[src/rtl/serial_pkg.sv]
// Shared frame-timing constants for the SERIAL shifter and its scheduler.
package serial_pkg;

  localparam int unsigned SCNT_W = 5;
  localparam int unsigned BYTE_W = 8;

  localparam logic [SCNT_W-1:0] SCNT_GRANT = 5'd0;
  localparam logic [SCNT_W-1:0] SCNT_LATCH = 5'd3;
  localparam logic [SCNT_W-1:0] SCNT_LAST  = 5'd19;

endpackage

[src/rtl/serial_tx_sched_if.sv]
// Byte-request handshake between N_REQ requesters and the serial scheduler.
interface serial_tx_sched_if
  import serial_pkg::*;
#(
  parameter int unsigned N_REQ = 4
);

  logic [N_REQ-1:0]        req_valid;
  logic [BYTE_W*N_REQ-1:0] req_data;
  logic [N_REQ-1:0]        req_ready;

  modport master (output req_valid, output req_data, input req_ready);
  modport slave  (input req_valid, input req_data, output req_ready);

endinterface

[src/rtl/rr_arbiter.sv]
// Round-robin arbiter: first asserted request at or after ptr_i, wrapping.
module rr_arbiter #(
  parameter int unsigned N_REQ = 4,
  parameter int unsigned ID_W  = $clog2(N_REQ)
) (
  input  logic [N_REQ-1:0] req_i,
  input  logic [ID_W-1:0]  ptr_i,
  output logic [N_REQ-1:0] gnt_o,
  output logic [ID_W-1:0]  gnt_idx_o
);

  logic [ID_W-1:0] k;
  logic            found;

  always_comb begin
    gnt_o     = '0;
    gnt_idx_o = '0;
    found     = 1'b0;
    k         = ptr_i;
    for (int unsigned i = 0; i < N_REQ; i++) begin
      if (!found && req_i[k]) begin
        found     = 1'b1;
        gnt_o[k]  = 1'b1;
        gnt_idx_o = k;
      end
      k = (k == ID_W'(N_REQ - 1)) ? '0 : k + ID_W'(1);
    end
  end

endmodule

[src/rtl/serial_tx_sched.sv]
// Frame scheduler: owns the 20-cycle frame counter and round-robins the serial link among requesters.
module serial_tx_sched
  import serial_pkg::*;
#(
  parameter int unsigned N_REQ = 4,
  parameter int unsigned ID_W  = $clog2(N_REQ)
) (
  input  logic              sys_clk,
  input  logic              sys_rst,
  serial_tx_sched_if.slave  req,
  output logic [SCNT_W-1:0] scnt,
  output logic [BYTE_W-1:0] ser_data,
  output logic              ser_en_n,
  output logic              busy,
  output logic [ID_W-1:0]   grant_id,
  output logic              frame_done
);

  logic [SCNT_W-1:0] scnt_q, scnt_d;
  logic [BYTE_W-1:0] data_q, data_d;
  logic              en_n_q, en_n_d;
  logic              flush_q, flush_d;
  logic [ID_W-1:0]   gid_q, gid_d;
  logic [ID_W-1:0]   ptr_q, ptr_d;

  logic [N_REQ-1:0]  gnt;
  logic [ID_W-1:0]   win;
  logic [BYTE_W-1:0] win_byte;
  logic              any_req;
  logic              grant;

  rr_arbiter #(
    .N_REQ (N_REQ),
    .ID_W  (ID_W)
  ) u_arb (
    .req_i     (req.req_valid),
    .ptr_i     (ptr_q),
    .gnt_o     (gnt),
    .gnt_idx_o (win)
  );

  assign any_req = |req.req_valid;
  assign grant   = (scnt_q == SCNT_GRANT) && !flush_q && any_req;

  // Ready is suppressed in a reset cycle so no requester sees an accept that reset discards.
  assign req.req_ready = (grant && !sys_rst) ? gnt : '0;

  always_comb begin
    win_byte = '0;
    for (int unsigned i = 0; i < N_REQ; i++) begin
      if (gnt[i]) win_byte = win_byte | req.req_data[i*BYTE_W +: BYTE_W];
    end
  end

  always_comb begin
    scnt_d  = scnt_q;
    data_d  = data_q;
    en_n_d  = en_n_q;
    flush_d = flush_q;
    gid_d   = gid_q;
    ptr_d   = ptr_q;

    if (scnt_q == SCNT_LAST) begin
      scnt_d  = '0;
      en_n_d  = 1'b1;
      flush_d = 1'b0;
    end else if (scnt_q == SCNT_GRANT) begin
      if (flush_q || any_req) scnt_d = SCNT_W'(1);
    end else begin
      scnt_d = scnt_q + SCNT_W'(1);
    end

    if (grant) begin
      data_d = win_byte;
      en_n_d = 1'b0;
      gid_d  = win;
      ptr_d  = (win == ID_W'(N_REQ - 1)) ? '0 : win + ID_W'(1);
    end
  end

  always_ff @(posedge sys_clk) begin
    if (sys_rst) begin
      scnt_q  <= '0;
      data_q  <= '0;
      en_n_q  <= 1'b1;
      flush_q <= 1'b1;
      gid_q   <= '0;
      ptr_q   <= '0;
    end else begin
      scnt_q  <= scnt_d;
      data_q  <= data_d;
      en_n_q  <= en_n_d;
      flush_q <= flush_d;
      gid_q   <= gid_d;
      ptr_q   <= ptr_d;
    end
  end

  assign scnt       = scnt_q;
  assign ser_data   = data_q;
  assign ser_en_n   = en_n_q;
  assign grant_id   = gid_q;
  assign busy       = (scnt_q != '0) || flush_q;
  assign frame_done = (scnt_q == SCNT_LAST) && !en_n_q;

endmodule

[src/flat_wrapper.sv]
// flat-port wrapper written by rule: the top's interface ports become plain ports
module serial_tx_sched_flat import serial_pkg::*;
#(
  parameter int unsigned N_REQ = 4,
  parameter int unsigned ID_W  = $clog2(N_REQ)
)
  (sys_clk, sys_rst, scnt, ser_data, ser_en_n, busy, grant_id, frame_done, req_req_valid, req_req_data, req_req_ready);
  serial_tx_sched_if #(.N_REQ(N_REQ)) req_i ();
  input  logic sys_clk;
  input  logic sys_rst;
  output logic [SCNT_W-1:0] scnt;
  output logic [BYTE_W-1:0] ser_data;
  output logic ser_en_n;
  output logic busy;
  output logic [ID_W-1:0] grant_id;
  output logic frame_done;
  input wire logic [$bits(req_i.req_valid)-1:0] req_req_valid;
  input wire logic [$bits(req_i.req_data)-1:0] req_req_data;
  output wire logic [$bits(req_i.req_ready)-1:0] req_req_ready;
  assign req_i.req_valid = req_req_valid;
  assign req_i.req_data = req_req_data;
  assign req_req_ready = req_i.req_ready;
  serial_tx_sched #(.N_REQ(N_REQ), .ID_W(ID_W)) u_core (.sys_clk(sys_clk), .sys_rst(sys_rst), .req(req_i), .scnt(scnt), .ser_data(ser_data), .ser_en_n(ser_en_n), .busy(busy), .grant_id(grant_id), .frame_done(frame_done));
endmodule
[config.mk]
export PLATFORM = ihp-sg13g2
export DESIGN_NAME = serial_tx_sched_flat
export DESIGN_NICKNAME = d
export VERILOG_FILES = /design/src/rtl/serial_pkg.sv /design/src/rtl/serial_tx_sched_if.sv /design/src/rtl/rr_arbiter.sv /design/src/rtl/serial_tx_sched.sv /design/src/flat_wrapper.sv
export SDC_FILE = /design/constraint.sdc
export NUM_CORES = 1
export LEC_CHECK = 0
export BUFFER_PORTS_ARGS = -buffer_cell sg13g2_buf_2
export CAP_MARGIN = 15
export CELL_PAD_IN_SITES_DETAIL_PLACEMENT = 1
export CELL_PAD_IN_SITES_GLOBAL_PLACEMENT = 1
export CORE_MARGIN = 17
export CORE_UTILIZATION = 34
export DETAILED_ROUTE_END_ITERATION = 10
export PLACE_DENSITY_LB_ADDON = 0.15
export SYNTH_ARGS = -nofsm -noshare
export SYNTH_HDL_FRONTEND = slang
export SYNTH_SLANG_ARGS = --single-unit
[constraint.sdc]
create_clock -name sys_clk -period 1.4 [get_ports sys_clk]
set_clock_uncertainty 0.15 [all_clocks]
set_input_delay 0.28 -clock sys_clk [delete_from_list [all_inputs] [get_ports sys_clk]]
set_output_delay 0.28 -clock sys_clk [all_outputs]
set_load 0.02 [all_outputs]
==> flow_summary_export.csv, run 1 <==
group,metric,value,unit
outcome,outcome,"complete, but fails checks",
outcome,violations,"negative setup slack",
setup_path,reg2reg_depth,7,
routing,wirelength,6.16,mm
timing,grt_setup_unrepaired,"true",
yosys,synth_seq_area_share,44.0,%
clock_network,cts_root_buf,"buf_4",
routing,drtAntennaViolNets,0,
finish,fillers,447,
floorplan,core,5910,um2
floorplan,taps,0,
routing,drt_iter0_markers,85,
setup_path,worstSetupPathType,"reg -> out",
placed_design,portBuffers,59,
floorplan,fp.dieArea,12700,um2
placed_design,gp_congestion,0.487,
floorplan,die_width,113,um
placed_design,place_area,2950,um2
global_route,track_usage,6.67,%
finish,stdcell_area,3160,um2
timing,max_slew_margin,92.5,%
yosys,syn_area,2120,um2
global_route,grt_overflow,0,
timing,worst_slack,-0.0903,ns
routing,num_vias,1346,
clock_network,htree_levels,2,
clock_network,clock-sinks,19,
yosys,yosysWarnings,1,
setup_path,worstSetupEndpointType,"output port",
timing,setup_tns,-0.328,ns
finish,final_common_cell,"buf_2",
routing,wl_per_cell,25.0,um
floorplan,row_count,20,
global_route,grt_max_degree,9,
finish,syn_to_final_growth,49.6,%
yosys,ys_types,29,
timing,finalCritPeriodShare,106,%
setup_path,cp.required,0.97,ns
power_and_ir_drop,power,0.00114,W
timing,tightest_slew,0.187,ns
setup_path,crit_path_start_kind,"register",
clock_network,cts_tree,"done",
clock_network,cts_buffers,5,
worst_hold_path,worstHoldPathCells,2,
routing,drc,0,
yosys,syn_avg_cell_area,15.8,um2
clock_network,cts.path.max_buffers,2,
timing,drv_fanout,0,
timing,max_freq,671,MHz
timing,fin_crit,1.49,ns
global_route,grt_pass1_wl,9.25,mm
global_route,grt_pass1_vias,1448,
setup_path,critPathMaxFanout,4,
power_and_ir_drop,power_density,362,nW/um2
yosys,synthFlopType,"dfrbpq_1",
floorplan,die_y,113,um
yosys,synthCells,134,
finish,layout_common_cells,"buf_2 (61), buf_1 (25), a221oi_1 (19), tiehi (19)",
clock_network,clk_transition_reported_paths,0.04,ns
yosys,ys_seq_elements,19,
timing,setup_viol,4,
timing,hold_violations,0,
finish,antenna_cells,0,
run,maxCapViolations,0,
power_and_ir_drop,p_leak,161,nW
worst_hold_path,hp-class,"in -> reg",
power_and_ir_drop,vdd_ir_drop_max,4430,uV
setup_path,cp_data_arrival_time,1.06,ns
global_route,antenna_found_initial,0,
placed_design,dpl.hpwl,5.12,mm
routing,vias_per_cell,5.47,
routing,dr.pass1.iters,4,
floorplan,start_util,35.8,%
placed_design,dp_slack,-0.0460,ns
floorplan,pin_count,60,
timing,drv_slew,0,
finish,drive_above_1_share,37.4,%
clock_network,clock_latency,0.19,ns
finish,fin_nets,283,
-- area by class of cell --
| class | instances | area, um2 | share of cell area, % |
|---|---|---|---|
| clock buffers | 7 | 87.1 | 2.75 |
| clock inverters | 1 | 5.44 | 0.172 |
| inverters | 14 | 76.2 | 2.41 |
| multi-input cells | 93 | 1010 | 31.8 |
| flip-flops and latches | 19 | 938 | 29.6 |
| tie cells | 19 | 138 | 4.36 |
| repair buffers | 93 | 914 | 28.9 |
-- metal layers --
layer	global-route usage (%)	wire, um
Metal2	17.6	3320
Metal3	9.87	2650
Metal4	0.152	186
Metal5	0	0
-- registers in the layout, summed over array words and instances (netlist names) --
signal           cells
u_core.grant_id      2
u_core.ptr_q         2
u_core.ser_en_n      1
u_core.ser_data      8
u_core.scnt          5
u_core.flush_q       1
-- per-stage QoR --
step           instances  utilization, %  hold slack, ns
2_1_floorplan        152               -           0.151
3_3_place_gp         236            49.8           0.125
3_5_place_dp         236            49.8           0.148
4_1_cts              246            52.8          0.0955
5_1_grt              246            53.5          0.0991
6_report             246            53.5          0.0973
-- worst max-delay path: stages (launching register included) --
cell and delay, ns:
dfrbpq_2 0.20, nor4_2 0.15, nand2_2 0.07, or2_1 0.13, nor2_2 0.10, and2_2 0.14
buf_8 0.08
-- kinds of logic (layout without fill, tap and decap cells) --
kind of cell,Yosys count,after routing,synth area share (%)
XOR/XNOR,3,3,2.06
AND/OR/NAND/NOR,45,45,19.1
flip-flops,19,19,44.0
buffers and inverters,21,115,8.75
other,1,19,0.343
AO/OA/AOI/OAI,45,45,25.7
-- cells in the mapped netlist (2+ instances only) --
master,n,area share (%)
buf_8,3,3.3
xnor2_1,2,1.4
nor3_1,3,1.3
and2_1,6,2.6
nand2_1,6,2.1
a22oi_1,9,4.6
nor2_2,2,1.0
nor2_1,13,4.5
buf_1,2,0.69
nand3_1,3,1.3
dfrbpq_1,19,44
a21oi_1,6,2.6
nand2b_1,5,2.1
a21o_1,3,1.8
a221oi_1,19,13
inv_1,14,3.6
o21ai_1,7,3.0
-- final timing paths --
kind,start,endpoint,slack (ns)
worst max-delay path,u_core.scnt[4],req_req_ready[1],-0.09
worst min register to register,u_core.grant_id[0],u_core.grant_id[0],0.16
worst min-delay path,sys_rst,u_core.grant_id[0],0.1
worst max register to register,u_core.ptr_q[1],u_core.ser_data[4],0.09
-- power by group --
group / total (W) / internal (W) / switching (W)
Combinational: 0.000125 / 0.0000590 / 0.0000655
Clock: 0.000282 / 0.000149 / 0.000133
Sequential: 0.000738 / 0.000734 / 0.00000425
Total: 0.00114 / 0.000942 / 0.000203
-- what timing repair did --
| action | CTS | global route |
|---|---|---|
| hold buffers | 0 | 0 |
| setup buffers | 2 | 1 |
| setup endpoints to repair | 5 | 13 |
| pin swaps | 5 | 5 |
| gates resized for setup | 10 | 7 |
Power figures use the tool's default switching activity.
==> inputs of run 2 (changes only) <==
- SYNTH_HIERARCHICAL: unset -> 1
==> run 2 against run 1 <==
Effect of this change: the flow still finishes with violations (negative setup slack); critical path depth fell by 1; cell count increased by 10%; synthesized cell count grew 14%; sequential power about the same; core utilization shrank 0.098 points; routed wire length grew 13%; hold slack better by 0.11 ns; combinational power is 30% higher; cell area grew 11%; total power is 2.5% higher; die area grew 8.8%.
==> flow_summary_export.csv, run 2 <==
group,metric,value,unit
outcome,outcome,"complete, but fails checks",
outcome,violations,"negative setup slack",
clock_network,clock-sinks,19,
yosys,netlist_top_cells_count,"nor2b_1 (20), dfrbpq_1 (19), a22oi_1 (16), a21oi_1 (12), nor2_1 (10)",
routing,vias_per_cell,5.51,
routing,drc,0,
yosys,synthMuxAreaShare,10.4,%
finish,regArea,942,um2
routing,wl_per_cell,25.6,um
yosys,synth_largest_area_cell,"dfrbpq_1",
floorplan,fp.dieArea,13900,um2
power_and_ir_drop,power_density,333,nW/um2
yosys,synth_area_leaders,"dfrbpq_1 (39%), nor2b_1 (7.6%), a22oi_1 (7.3%)",
finish,antenna_cells,0,
routing,wirelength,6.95,mm
clock_network,cts_buffers,5,
setup_path,reg2reg_to,"u_core/ser_data[0]",
global_route,grt_pass1_wl,10.4,mm
floorplan,row_count,21,
placed_design,dpl.hpwl,5.49,mm
timing,drv_slew,0,
power_and_ir_drop,vdd_ir_drop_max,2620,uV
global_route,grt_pass1_vias,1557,
yosys,synthFlopType,"dfrbpq_1",
yosys,synth_seq_area_share,39.1,%
setup_path,cp.required,0.97,ns
yosys,synth.most_common_cell,"nor2b_1",
placed_design,place_area,3180,um2
finish,layout_common_cells,"buf_2 (64), buf_1 (32), nor2b_1 (19), tiehi (19), a22oi_1 (16)",
worst_hold_path,hp-class,"reg -> reg",
placed_design,dp_slack,-0.174,ns
setup_path,reg2reg_depth,6,
timing,tightest_slew,0.231,ns
setup_path,critPathMaxFanout,6,
setup_path,worstSetupPathType,"reg -> out",
placed_design,gp_congestion,0.537,
yosys,syn_avg_cell_area,15.6,um2
clock_network,clk_transition_reported_paths,0.04,ns
clock_network,htree_levels,2,
finish,drive_above_1_share,38.4,%
setup_path,worstSetupEndpoint,"req_req_ready[1]",
floorplan,die_width,118,um
timing,finalCritPeriodShare,104,%
clock_network,cts_root_buf,"buf_4",
floorplan,core,6590,um2
timing,grt_setup_unrepaired,"true",
clock_network,cts_tree,"done",
yosys,synthCells,153,
power_and_ir_drop,switching_share,19.2,%
floorplan,die_y,118,um
yosys,yosys.area_share.xor_xnor,2.44,%
yosys,synth_compound_area_share,18.5,%
yosys,ys_types,25,
power_and_ir_drop,power,0.00117,W
timing,hold_violations,0,
timing,fin_crit,1.46,ns
global_route,grt_overflow,0,
setup_path,cp_data_arrival_time,1.03,ns
routing,drt_iter0_markers,78,
setup_path,r2r-start,"u_core/ptr_q[1]",
floorplan,start_util,36.2,%
yosys,synth_comb_area_leader,"simple AND/OR/NAND/NOR gates",
timing,drv_fanout,0,
yosys,synth_top_area_share,39.1,%
setup_path,crit_path_start_kind,"register",
finish,final_common_cell,"buf_2",
global_route,antenna_found_initial,0,
routing,drtAntennaViolNets,0,
finish,largest_register_ffs,8,
power_and_ir_drop,seqPwrFrac,63.0,%
timing,worst_slack,-0.0577,ns
power_and_ir_drop,p_leak,184,nW
routing,dr.pass1.iters,4,
clock_network,cts.path.max_buffers,2,
timing,setup_viol,4,
global_route,grt_max_degree,9,
run,maxCapViolations,0,
timing,max_slew_margin,90.8,%
yosys,yosysWarnings,5,
global_route,track_usage,6.89,%
setup_path,critPathLaunch,"u_core/scnt[1]",
power_and_ir_drop,p_int,0.000948,W
yosys,syn_area,2380,um2
timing,setup_tns,-0.166,ns
yosys,ys_seq_elements,19,
yosys,synth-simple-area-share,20.9,%
power_and_ir_drop,comb_power_share,13.9,%
timing,max_freq,686,MHz
routing,num_vias,1493,
clock_network,clock_latency,0.19,ns
setup_path,rrSetupSlack,0.03,ns
power_and_ir_drop,power.switching,0.000225,W
finish,multi_input_area,1290,um2
setup_path,worstSetupEndpointType,"output port",
floorplan,pin_count,60,
placed_design,portBuffers,59,
finish,stdcell_area,3520,um2
finish,fin_nets,310,
finish,fillers,487,
finish,syn_to_final_growth,47.6,%
power_and_ir_drop,clkPwrFrac,23.2,%
floorplan,taps,0,
==> run 2: cell count changes after synthesis, sizes merged, moves of 5 or more <==
cell,delta
a21oi,+5
a221oi,-15
and2,-6
inv,-5
a22oi,+7
nor2b,+19
nor2,-5
mux2,+13
==> run 2: repair_timing <==
action                                  in CTS  in global routing
pin swaps                                   10                  9
resized for setup                           13                 18
cloned                                       0                  0
endpoints found under the setup margin       8                 13
setup buffers                                8                  7
hold buffers                                 0                  0
==> run 2: cell families after synthesis <==
kind of cell              count (synthesis)
xor gates and xnor gates                  4
muxes                                    13
DFF                                      19
buffers and inverters                    20
other                                     1
AOI/OAI and AO/OA                        42
and+or+nand+nor                          54
==> run 2: metrics by stage <==
stage / util [%] / instances / hold slack [ns]
after global routing: 53.4 / 271 / 0.217
after CTS: 51.2 / 264 / 0.199
after detailed placement: 48.2 / 251 / 0.189
after global placement: 48.2 / 251 / 0.179
final: 53.4 / 271 / 0.203
after floorplan: - / 171 / 0.160
==> run 2: how the worst min path moves through the flow <==
stage | from | slack, ns | cells past startpoint | endpoint
after global routing | u_core/flush_q | 0.22 | 1 | u_core/flush_q
after detailed placement | u_core/flush_q | 0.19 | 1 | u_core/flush_q
after CTS | u_core/flush_q | 0.20 | 1 | u_core/flush_q
after global placement | u_core/flush_q | 0.18 | 1 | u_core/flush_q
final | u_core/flush_q | 0.20 | 1 | u_core/flush_q
after floorplan | u_core/flush_q | 0.16 | 1 | u_core/flush_q
==> run 2: metal layers <==
metal / part of all wire (%) / global-route usage (%) / routed length (um)
Metal4: 3.2 / 0.205 / 220
Metal5: 0 / 0 / 0
Metal3: 32 / 8.48 / 2230
Metal2: 65 / 20.5 / 4500
==> run 2: cell type report <==
type                    count  share of cell area [%]
repair buffers            105                    28.9
flip-flops and latches     19                    26.8
tie cells                  19                    3.92
clock buffers               5                    2.06
clock inverters             1                   0.155
multi-input cells         113                    36.8
inverters                   9                    1.49
==> run 2: power by group through the flow <==
stage / Sequential, W / Clock (W) / Combinational (W)
floorplan: 0.000752 / 0 / 0.0000598
global placement: 0.000743 / 0 / 0.000134
detailed placement: 0.000744 / 0 / 0.000140
CTS: 0.000735 / 0.000280 / 0.000145
global route: 0.000739 / 0.000300 / 0.000178
finish: 0.000739 / 0.000272 / 0.000163
==> run 2: worst max-delay path, cell delays in order, from the launching register on <==
cell and delay, ns:
dfrbpq_2 0.20, nor4_2 0.17, nand3_1 0.12, buf_4 0.11, nor3_2 0.11, buf_2 0.12
==> inputs of run 3 (changes only) <==
- PLACE_DENSITY: unset -> 0.83
- PLACE_DENSITY_LB_ADDON: 0.15 -> unset
- SETUP_SLACK_MARGIN: unset -> 0.5
==> run 3 against run 2 <==
Effect of this change: the run still ends with negative setup slack unresolved; non-clock buffer count grew 14; cell area rose by 22%; clock power increased by 6%; via count rose by 16%; sequential power up 0.5%; core utilization up 12 points; register-to-register slack about the same; first-iteration DRC count rose by 18%.
==> flow_summary_export.csv, run 3 (synthesis gave the netlist of run 2 again) <==
group,metric,value,unit
outcome,outcome,"complete, but fails checks",
outcome,violations,"negative setup slack",
timing,grt_setup_unrepaired,"true",
routing,drc,0,
setup_path,worstSetupEndpointType,"output port",
finish,syn_to_final_growth,79.8,%
timing,max_slew_margin,91.7,%
global_route,grt_max_degree,9,
finish,antenna_cells,0,
finish,fillers,433,
clock_network,clock_latency,0.19,ns
power_and_ir_drop,power_density,293,nW/um2
placed_design,place_area,3210,um2
setup_path,cpPeakStageDelay,0.24,ns
finish,largest_register_ffs,8,
timing,whs,0.215,ns
floorplan,taps,0,
global_route,grt_overflow,0,
timing,max_freq,670,MHz
setup_path,crit_path_start_kind,"register",
timing,worst_slack,-0.0933,ns
placed_design,portBuffers,59,
finish,stdcell_area,4290,um2
finish,regArea,962,um2
setup_path,cpLargestDelayFamily,"buffers and inverters",
timing,setup_viol,4,
floorplan,core,6590,um2
power_and_ir_drop,power,0.00126,W
floorplan,die_y,118,um
routing,num_vias,1725,
run,maxCapViolations,0,
finish,multi_input_area,1380,um2
clock_network,cts.path.max_buffers,2,
clock_network,cts_tree,"done",
routing,vias_per_cell,6.01,
global_route,grt_pass1_vias,1717,
clock_network,clock-sinks,19,
timing,fin_crit,1.49,ns
setup_path,worstSetupPathType,"reg -> out",
placed_design,dpl.hpwl,5.55,mm
global_route,antenna_found_initial,0,
finish,drive_above_1_share,50.2,%
placed_design,gp_congestion,0.511,
setup_path,cp_data_arrival_time,1.06,ns
routing,dr.pass1.iters,4,
clock_network,clk_transition_reported_paths,0.05,ns
floorplan,start_util,36.2,%
global_route,grt_pass1_wl,12.6,mm
power_and_ir_drop,p_leak,156,nW
clock_network,htree_levels,2,
finish,fin_nets,324,
floorplan,pin_count,60,
timing,hold_violations,0,
setup_path,critPathMaxFanout,7,
power_and_ir_drop,vdd_ir_drop_max,7420,uV
setup_path,cp_slowest_cell,"dfrbpq_2",
timing,tightest_slew,0.207,ns
routing,wl_per_cell,32.0,um
setup_path,cp.required,0.97,ns
worst_hold_path,hp-class,"reg -> reg",
timing,drv_fanout,0,
finish,layout_common_cells,"buf_2 (49), buf_1 (36), buf_8 (25)",
floorplan,fp.dieArea,13900,um2
floorplan,row_count,21,
clock_network,cts_root_buf,"buf_4",
routing,wirelength,9.19,mm
floorplan,die_width,118,um
routing,drt_iter0_markers,92,
global_route,track_usage,8.34,%
clock_network,cts_buffers,5,
finish,final_common_cell,"buf_2",
clock_network,hold_buffers,0,
placed_design,dp_slack,-0.173,ns
timing,drv_slew,0,
timing,finalCritPeriodShare,107,%
setup_path,worstPathCellList,"buf_1, nor2b_1, o21ai_1, nor2b_2, inv_2, nor3_2, buf_2",
setup_path,path_buf_inv,3,
routing,drtAntennaViolNets,0,
==> run 3: cell types whose count changed in the layout (fill, tap and decap cells not counted), moves of 4 or more <==
cell,delta
buf_8,+17
buf_2,-15
dfrbpq_1,-11
dfrbpq_2,+11
buf_16,+7
a21oi_1,-4
a21oi_2,+4
buf_1,+4
==> run 3: worst paths after layout <==
check	from	endpoint	slack (ns)	depth (start not counted)
max	u_core/ptr_q[1]	req_req_ready[3]	-0.09	7
min	u_core/flush_q	u_core/flush_q	0.21	1
max reg2reg	u_core/ptr_q[1]	u_core/ser_data[6]	0.02	9
min reg2reg	u_core/flush_q	u_core/flush_q	0.21	1
==> run 3: timing repair <==
item	4_1_cts	5_1_grt
gates resized for setup	76	23
cloned	0	0
setup buffers	14	13
pin swaps	13	11
endpoints found under the setup margin	40	40
==> run 3: final cells by class <==
| type | count | share of cell area (%) |
|---|---|---|
| Tie cell | 19 | 3.22 |
| Timing Repair Buffer | 119 | 38.7 |
| Clock buffer | 7 | 2.03 |
| Inverter | 9 | 1.27 |
| Clock inverter | 1 | 0.127 |
| Sequential cell | 19 | 22.4 |
| Multi-Input combinational cell | 113 | 32.3 |
==> run 3: per-layer routing <==
layer,part of all wire [%],track usage (%),wire length (um),up-vias
Metal5,0,0,0,-
Metal4,3.5,0,325,0
Metal3,35,10.4,3230,58
Metal2,61,24.9,5630,855
Metal1,-,-,-,812
==> run 3: worst reg2reg max path: stages, from the launching register on <==
cell      delay (ns)
dfrbpq_2        0.24
buf_1           0.09
nor2b_1         0.03
o21ai_1         0.08
nor2b_2         0.15
buf_2           0.10
buf_8           0.08
a22oi_1         0.09
a21oi_2         0.10
mux2_1          0.13
==> run 3: stage by stage <==
step | utilization (%) | TNS, ns | std cells
CTS | 61.6 | -0.220 | 274
global route | 65.0 | -0.762 | 287
floorplan | - | 0 | 171
finish | 65.0 | -0.326 | 287
detailed placement | 48.7 | -1.79 | 252
global placement | 48.7 | -0.786 | 252
==> run 3: report_power, final <==
group / switching [W] / total, W / internal, W
Clock: 0.000139 / 0.000289 / 0.000150
Sequential: 0.00000670 / 0.000743 / 0.000736
Combinational: 0.000104 / 0.000225 / 0.000121
Total: 0.000250 / 0.00126 / 0.00101
